## src/rtl/counter6bit_seq_ctrl_pkg.sv

```systemverilog
// Shared definitions for the counter6bit sequencer: state encoding and the
// default widths used by counter6bit users.
package counter6bit_seq_ctrl_pkg;

    localparam int CNT_W_DEF = 6;
    localparam int PRE_W_DEF = 4;
    localparam int PER_W_DEF = 8;

    typedef enum logic [1:0] {
        S_IDLE = 2'd0,
        S_CLR  = 2'd1,
        S_RUN  = 2'd2
    } state_t;

endpackage

```

## src/rtl/counter6bit_seq_ctrl_prescale_tick.sv

```systemverilog
// Prescale divider for the sequencer: a phase counter running 0..div.
// tick looks one cycle ahead, so the parent can register its outputs for a wrap cycle.
module prescale_tick
    import counter6bit_seq_ctrl_pkg::*;
#(
    parameter int PRE_W = PRE_W_DEF
) (
    input  logic             clock,
    input  logic             clear,
    input  logic             restart,
    input  logic [PRE_W-1:0] div,
    output logic             tick
);

    logic [PRE_W-1:0] phase;
    logic [PRE_W-1:0] phase_n;

    // restart puts the coming cycle at phase 0; tick flags that the coming cycle is a wrap
    always_comb begin
        if (restart || (phase == div)) begin
            phase_n = '0;
        end else begin
            phase_n = phase + PRE_W'(1);
        end
        tick = (phase_n == div);
    end

    always_ff @(posedge clock) begin
        if (clear) begin
            phase <= '0;
        end else begin
            phase <= phase_n;
        end
    end

endmodule

```

## src/rtl/counter6bit_seq_ctrl.sv

```systemverilog
// Sequencer for one counter6bit: latches terminal/prescale/mode at start, drives
// the counter's clear and enable, and reports completion and the period tally.
module counter6bit_seq_ctrl
    import counter6bit_seq_ctrl_pkg::*;
#(
    parameter int CNT_W = CNT_W_DEF,
    parameter int PRE_W = PRE_W_DEF,
    parameter int PER_W = PER_W_DEF
) (
    input  logic             clock,
    input  logic             clear,
    input  logic             start,
    input  logic             stop,
    input  logic             periodic,
    input  logic [CNT_W-1:0] term_val,
    input  logic [PRE_W-1:0] prescale,
    input  logic [CNT_W-1:0] count_in,
    output logic             cnt_clear,
    output logic             cnt_enable,
    output logic             busy,
    output logic             done,
    output logic [PER_W-1:0] periods
);

    state_t           state, state_n;
    logic [CNT_W-1:0] term_q, term_n;
    logic [PRE_W-1:0] pre_q, pre_n;
    logic             per_q, per_n;
    logic             tick_q;
    logic             tick_nx;
    logic [PER_W-1:0] periods_n;
    logic             clear_n, en_n, busy_n, done_n;
    logic [CNT_W-1:0] pred_cnt;

    prescale_tick #(.PRE_W(PRE_W)) u_tick (
        .clock   (clock),
        .clear   (clear),
        .restart (state == S_CLR),
        .div     (pre_q),
        .tick    (tick_nx)
    );

    // Value the counter will show next cycle, given what we are driving into it now.
    // While cnt_clear is high this is 0, which also covers the cycles before the first tick.
    assign pred_cnt = cnt_clear ? '0 : (count_in + CNT_W'(cnt_enable));

    always_comb begin
        state_n   = state;
        term_n    = term_q;
        pre_n     = pre_q;
        per_n     = per_q;
        periods_n = periods;
        clear_n   = 1'b0;
        en_n      = 1'b0;
        busy_n    = 1'b0;
        done_n    = 1'b0;
        case (state)
            S_IDLE: begin
                if (start && !stop) begin
                    term_n    = term_val;
                    pre_n     = prescale;
                    per_n     = periodic;
                    periods_n = '0;
                    state_n   = S_CLR;
                    clear_n   = 1'b1;
                    busy_n    = 1'b1;
                end
            end
            S_CLR: begin
                if (stop) begin
                    state_n = S_IDLE;
                end else begin
                    state_n = S_RUN;
                    busy_n  = 1'b1;
                    en_n    = tick_nx && (pred_cnt != term_q);
                end
            end
            S_RUN: begin
                if (stop) begin
                    state_n = S_IDLE;
                end else if (done) begin
                    // done cycle closes the run; periodic mode goes straight to a new clear
                    if (per_q) begin
                        state_n = S_CLR;
                        clear_n = 1'b1;
                        busy_n  = 1'b1;
                    end else begin
                        state_n = S_IDLE;
                    end
                end else begin
                    busy_n = 1'b1;
                    if (tick_q && (count_in == term_q)) begin
                        done_n = 1'b1;
                        if (per_q) begin
                            periods_n = periods + PER_W'(1);
                        end
                    end else begin
                        // enable is withheld once the next count would already be terminal
                        en_n = tick_nx && (pred_cnt != term_q);
                    end
                end
            end
            default: begin
                state_n = S_IDLE;
            end
        endcase
    end

    always_ff @(posedge clock) begin
        if (clear) begin
            state      <= S_IDLE;
            term_q     <= '0;
            pre_q      <= '0;
            per_q      <= 1'b0;
            tick_q     <= 1'b0;
            periods    <= '0;
            cnt_clear  <= 1'b1;
            cnt_enable <= 1'b0;
            busy       <= 1'b0;
            done       <= 1'b0;
        end else begin
            state      <= state_n;
            term_q     <= term_n;
            pre_q      <= pre_n;
            per_q      <= per_n;
            tick_q     <= tick_nx;
            periods    <= periods_n;
            cnt_clear  <= clear_n;
            cnt_enable <= en_n;
            busy       <= busy_n;
            done       <= done_n;
        end
    end

endmodule

```

## config.mk

```make
export PLATFORM = asap7
export DESIGN_NAME = counter6bit_seq_ctrl
export DESIGN_NICKNAME = d
export VERILOG_FILES = /design/src/rtl/counter6bit_seq_ctrl_pkg.sv /design/src/rtl/counter6bit_seq_ctrl_prescale_tick.sv /design/src/rtl/counter6bit_seq_ctrl.sv
export SDC_FILE = /design/constraint.sdc
export NUM_CORES = 1
export LEC_CHECK = 0
export BUFFER_PORTS_ARGS = -buffer_cell BUFx3_ASAP7_75t_R
export CAP_MARGIN = 15
export CORE_AREA = 1 1 9.2 7
export CORNER = BC
export CTS_CLUSTER_SIZE = 12
export DETAILED_ROUTE_END_ITERATION = 8
export DIE_AREA = 0 0 10.2 8
export GPL_TIMING_DRIVEN = 0
export PLACE_DENSITY = 0.75
export SLEW_MARGIN = 25
export SYNTH_ARGS = -nofsm -noshare
export SYNTH_HDL_FRONTEND = slang
export SYNTH_SLANG_ARGS = --single-unit
```

## constraint.sdc

```tcl
# times in ps, capacitances in fF
create_clock -name clock -period 210 [get_ports clock]
set_input_delay 21 -clock clock [delete_from_list [all_inputs] [get_ports clock]]
set_output_delay 21 -clock clock [all_outputs]
set_load 0.5 [all_outputs]
```

==> flow_summary.ini, run 1 <==
[floorplanning]
core.rowCount = 21
fp.dieH_um = 8
top_level_ports = 33
initial_utilization_pct = 55.7
die_w_um = 10.2
die-area_um2 = 81.6
core-area_um2 = 46.2

[critical_path]
critPathMaxStageDelay_ps = 50
end_kind = flip-flop
critPathBufInv = 1
reg2reg_depth = 7
startpoint_type = flip-flop
critPathCapture = periods[5]
crit_required_ps = 237
timing.rr.start = term_q[4]
cp_data_arrival_time_ps = 232
critical_path_class = reg2reg
worstPathCellList = XNOR2x2 > OR3x1 > OR2x2 > AO21x1 > BUFx6f > OR5x1 > AOI21x1
cp_slowest_cell = DFFHQNx2
startpoint = term_q[4]
r2r_end = periods[5]
critPathMaxFanout = 9
worstSetupPathDepth = 7
rrSetupSlack_ps = 5
critPathTopFamily = simple AND/OR/NAND/NOR gates

[flow_run]
max_cap_violations = 0

[routing]
ant_nets = 0
m2_length_um = 202
drt_iter0_drc = 40
vias_per_cell = 6.71
first_pass_iters = 4
wirelength_um = 512
num_vias = 2039
wl_m3_um = 239
avgRoutedWirePerCell_um = 1.68
drc = 0
wl_m4_um = 49

[placement]
port_buffers = 31
hpwl_um = 391
globalplace.congestion = 0.515
dp_worst_setup_slack_ps = -5.26
place_area_um2 = 29.7
dp_cells = 273

[sta]
fmax_mhz = 4870
max_slew.worst_pin.slew_ps = 48.7
timing_hold_violations_final = 0
finalWorstSetupSlack_ps = 4.51
rsz0062_at_grt = false
period_needed_ps = 205
post-route-period-util_pct = 97.9
slew_violations = 0
setup_viol = 0
relSlewSlack_pct = 84.8
fin_skew_ps = 3.65

[global_route]
first_global_vias = 1913
grt_pass1_wl_um = 817
grt_overflow = 0
grt.total_usage_pct = 7.73
grt_max_degree = 11

[logic_synthesis]
synth.avg_cell_area_um2 = 0.129
synth-seq-cells = 30
yosys.area_share.adder_pct = 0
synth_xor_area_share_pct = 13.3
synth_ff_type = DFFHQNx1
netlist_area_um2 = 25.7
synth_comb_area_leader = simple AND/OR/NAND/NOR gates
synthCells = 200
synth_area_leaders = DFFHQNx1 (34%), NAND2x1 (7.5%), XNOR2x2 (6.9%), OA211x2 (6.8%), AO21x1 (4.8%)
post-synth-top-count-cell = DFFHQNx1
synthArstFlopShare_pct = 0
ys.warnings.count = 1
synthTopCellsByCount = DFFHQNx1 (30), NAND2x1 (22), INVx1 (20)
syn_nets = 221
synth_compound_area_share_pct = 19.0
yosysTopAreaCellShare_pct = 34.0
ys_seq_area_share_pct = 34.0
synthSimpleGateAreaFrac_pct = 28.2
synth_cell_types = 28
yosys.area.top_type = DFFHQNx1

[cts]
cts_max_path_buffers = 2
cts_tree = built
cts_sinks = 30
cts_root_buf = BUFx2
clkLatencyLatePin_ps = 37
cts.reportedPaths.clkPinSlew_ps = 23
htree_levels = 2
cts_made_buffers = 5

[layout]
post-route-cell-area_um2 = 32.6
fin_nets = 282
drive_above_1_share_pct = 50.0
filler_cell_count = 234
area_growth_syn_to_layout_pct = 26.6
antenna_cells = 0
multiInputGateArea_um2 = 15.6
regArea_um2 = 8.84
fin_cells = 304

[power]
max-vdd-ir-drop_uv = 5410
p_leak_nw = 23.0
p_total_mw = 0.571
p_per_area_mw_per_mm2 = 17500

[min_path]
holdCritPathClass = in2reg
whs_path_depth = 2
min_from = term_val[3]

[outcome]
status = finished, final reports clean
-- metal layers --
metal  part of all wire (%)  GRT usage [%]
M7                        0              0
M4                      9.6           3.81
M6                        0              0
M2                       39           17.4
M3                       47           14.5
M5                      3.9           2.40
-- cell type report --
cell class,count,area share [%]
plain buffers,6,1.57
repair buffers,54,14.2
inverters,21,2.86
flip-flops and latches,30,27.1
clock inverters,1,0.224
well taps,42,3.76
clock buffers,7,2.55
multi-input cells,143,47.7
-- what timing repair did --
action,in CTS,in global routing
endpoints found under the hold margin,3,5
gates resized for setup,4,2
hold buffers,2,5
pin swaps,2,5
endpoints found under the setup margin,6,5
setup buffers,9,7
-- cells in the final DEF (no fill, tap or decap) --
master and instances:
OA211x2 15, DFFHQNx1 24, XNOR2x1 3, INVx3 1
OR4x2 4, XOR2x2 7, AND2x4 1, DFFHQNx2 6
AND2x2 6, AND3x1 12, OR3x1 11, NOR3x1 2
OR5x1 3, AND4x1 2, AND3x2 1, OR2x2 5
AOI21x1 6, AOI211x1 1, OA222x2 1, OA21x2 5
OR4x1 5, XNOR2x2 11, BUFx6f 1, BUFx3 47
BUFx2 17, INVx2 1, NOR2x1 3, NAND2x1 22
BUFx12 2, OAI21x1 3, INVx1 20, AO21x1 14
-- how the worst min path moves through the flow --
stage            endpoint  slack (ps)
2_1_floorplan        done          28
3_3_place_gp   periods[4]          42
3_5_place_dp   periods[4]          42
4_1_cts         term_q[3]         0.6
5_1_grt          pre_q[2]         0.1
6_report        term_q[3]           2
-- cells by family (layout without fill, tap and decap cells) --
kind of cell | count (synthesis) | count (layout)
AO/OA/AOI/OAI | 45 | 45
XOR/XNOR | 21 | 21
buffers and inverters | 27 | 89
flip-flops | 30 | 30
AND/OR/NAND/NOR | 77 | 77
-- power by group --
part	total [mW]	internal [mW]	switching, mW
Sequential	0.245	0.233	0.0126
Clock	0.176	0.0984	0.0773
Combinational	0.150	0.0905	0.0599
Total	0.571	0.421	0.150
-- flip-flops by register name (all words and copies together), names as in the netlist --
| name | flops |
|---|---|
| tick_q | 1 |
| u_tick.phase | 4 |
| done | 1 |
| term_q | 6 |
| cnt_enable | 1 |
| busy | 1 |
| periods | 8 |
| state | 2 |
| pre_q | 4 |
| cnt_clear | 1 |
| per_q | 1 |
-- stage by stage --
| stage | setup TNS [ps] | utilization (%) | hold WS, ps |
|---|---|---|---|
| final | 0 | 70.5 | 2.32 |
| after global routing | 0 | 70.5 | 0.141 |
| after CTS | 0 | 68.3 | 0.575 |
| after detailed placement | -17.3 | 64.2 | 41.8 |
| after global placement | -5.80 | 64.2 | 41.6 |
| after floorplan | 0 | - | 27.7 |
No activity file was read; power rests on OpenSTA's default activity.
==> run 2, diff against run 1 <==
--- a/config.mk
+++ b/config.mk
@@ -13,6 +13,7 @@
 export DETAILED_ROUTE_END_ITERATION = 8
 export DIE_AREA = 0 0 10.2 8
 export GPL_TIMING_DRIVEN = 0
+export HOLD_SLACK_MARGIN = 6.0
 export PLACE_DENSITY = 0.75
 export SLEW_MARGIN = 25
 export SYNTH_ARGS = -nofsm -noshare
==> constraint.sdc (replaced) <==
# times in ps, capacitances in fF
create_clock -name clock -period 210 [get_ports clock]
set_input_delay 42 -clock clock [delete_from_list [all_inputs] [get_ports clock]]
set_output_delay 42 -clock clock [all_outputs]
set_load 0.5 [all_outputs]
==> run 2 against run 1 <==
Net effect: register-to-register slack barely moved; maximum frequency fell by 0.40%; via count fell by 1.4%; critical path depth did not move; non-clock buffer count fell by 7; clock skew barely moved; design area fell by 1.6%; sequential share of layout area rose by 0.43 points; clock-buffer cell count did not move; utilization fell by 1.1 points; flip-flop and latch count did not move; clock power barely moved.
==> flow_summary.ini, run 2 (same netlist as run 1, synthesis figures left out) <==
[global_route]
grt_use_m3_pct = 14.3
gr-usage-m2_pct = 17.4
grt_max_degree = 11
grt_pass1_wl_um = 813
grt_busiest_layer = M2
first_global_vias = 1897
grt.total_usage_pct = 7.68
grt_overflow = 0
m4_usage_pct = 3.81

[power]
p_seq_share_pct = 43.2
p_sw_share_pct = 26.2
p_total_mw = 0.568
p_int_mw = 0.419
p_per_area_mw_per_mm2 = 17700
clock_power_share_pct = 30.9
max-vdd-ir-drop_uv = 5390
p_comb_share_pct = 25.9
p_leak_nw = 22.7
p_sw_mw = 0.149

[cts]
clkLatencyLatePin_ps = 37
htree_levels = 2
cts_made_buffers = 5
cts.reportedPaths.clkPinSlew_ps = 23
cts_hold_buf = 0
cts_max_path_buffers = 2
cts_tree = built
cts_sinks = 30
cts_root_buf = BUFx2

[layout]
post-route-cell-area_um2 = 32.1
largest_register = periods
fin_util_pct = 69.4
layout_common_cells = BUFx3 (47), DFFHQNx1 (24), NAND2x1 (22)
layout_commonest_cell = BUFx3
area_growth_syn_to_layout_pct = 24.6
antenna_cells = 0
largest_reg_flops = 8
drive_above_1_share_pct = 48.6
top_regs = periods x8, term_q x6
fin_nets = 275
fin_cells = 297

[sta]
max_slew.worst_pin.slew_ps = 48.7
relSlewSlack_pct = 84.8
post-route-period-util_pct = 98.2
finalWorstSetupSlack_ps = 3.68
fin_skew_ps = 3.66
timing.hold.ws_ps = 21.6
fmax_mhz = 4850
period_needed_ps = 206
setup_viol = 0
timing_hold_violations_final = 0
slew_violations = 0
finalSetupTns_ps = 0
rsz0062_at_grt = false

[placement]
hpwl_um = 391
place_area_um2 = 29.7
port_buffers = 31
globalplace.congestion = 0.515
dp_cells = 273
dp_worst_setup_slack_ps = -9.46

[critical_path]
crit_required_ps = 236
critPathTopFamily = simple AND/OR/NAND/NOR gates
startpoint_type = flip-flop
critPathMaxFanout = 9
reg2reg_depth = 7
startpoint = term_q[4]
worstPathCellList = XNOR2x2 > OR3x1 > OR2x2 > AO21x1 > BUFx6f > OR5x1 > AOI21x1
rrSetupSlack_ps = 4
end_kind = flip-flop
r2r_end = periods[5]
timing.rr.start = term_q[4]
critPathMaxStageDelay_ps = 50
worstSetupPathDepth = 7
critPathCapture = periods[5]
critical_path_class = reg2reg
cp_slowest_cell = DFFHQNx2
cp_data_arrival_time_ps = 232
critPathBufInv = 1

[routing]
ant_nets = 0
vias_per_cell = 6.77
wl_m3_um = 235
wl_m4_um = 52
m2_length_um = 200
wirelength_um = 510
first_pass_iters = 4
avgRoutedWirePerCell_um = 1.72
drt_iter0_drc = 39
num_vias = 2011
drc = 0

[floorplanning]
die-area_um2 = 81.6
core-area_um2 = 46.2
core.rowCount = 21
die_w_um = 10.2
fp.dieH_um = 8
top_level_ports = 33
initial_utilization_pct = 55.7

[min_path]
holdCritPathClass = in2reg

[outcome]
status = finished, final reports clean

[flow_run]
max_cap_violations = 0
run 2: changes by cell type in the layout (fill, tap and decap cells not counted), sizes merged:
cell and change:
BUF -7
run 2: how the worst min path moves through the flow:
| stage | from | end | slack, ps | depth (start not counted) |
|---|---|---|---|---|
| floorplan | periods[3] | periods[3] | 47 | 2 |
| global placement | periods[3] | periods[3] | 48 | 2 |
| detailed placement | periods[3] | periods[3] | 48 | 2 |
| CTS | clear | periods[4] | 21 | 2 |
| global route | periodic | per_q | 20 | 2 |
| finish | clear | periods[3] | 22 | 2 |
run 2: worst reg2reg max path, stage by stage (launching register included):
cell,delay (ps)
DFFHQNx2,50
XNOR2x2,28
OR3x1,21
OR2x2,19
AO21x1,17
BUFx6f,16
OR5x1,33
AOI21x1,10
run 2: repair_timing:
action / 4_1_cts / 5_1_grt
setup buffers: 9 / 7
endpoints found under the hold margin: 0 / 0
endpoints found under the setup margin: 6 / 5
resized for setup: 4 / 2
pin swaps: 2 / 5
run 2: cell type report:
class,instances,area (um2)
Fill cell,239,14.2
Clock inverter,1,0.0729
Sequential cell,30,8.84
Timing Repair Buffer,47,4.11
Buffer,6,0.510
Tap cell,42,1.22
Clock buffer,7,0.831
Multi-Input combinational cell,143,15.6
Inverter,21,0.933
run 2: power by group through the flow:
| stage | registers [mW] | logic, mW | clock network, mW |
|---|---|---|---|
| 2_1_floorplan | 0.254 | 0.102 | 0 |
| 3_5_place_dp | 0.256 | 0.127 | 0 |
| 3_3_place_gp | 0.255 | 0.124 | 0 |
| 6_report | 0.245 | 0.147 | 0.176 |
| 5_1_grt | 0.246 | 0.152 | 0.184 |
| 4_1_cts | 0.245 | 0.141 | 0.178 |
run 2: layer usage:
| layer | vias to the layer above | share of wire, % |
|---|---|---|
| M6 | 0 | 0 |
| M7 | - | 0 |
| M5 | 0 | 4.1 |
| M3 | 117 | 46 |
| M2 | 1070 | 39 |
| M1 | 797 | - |
| M4 | 27 | 10 |
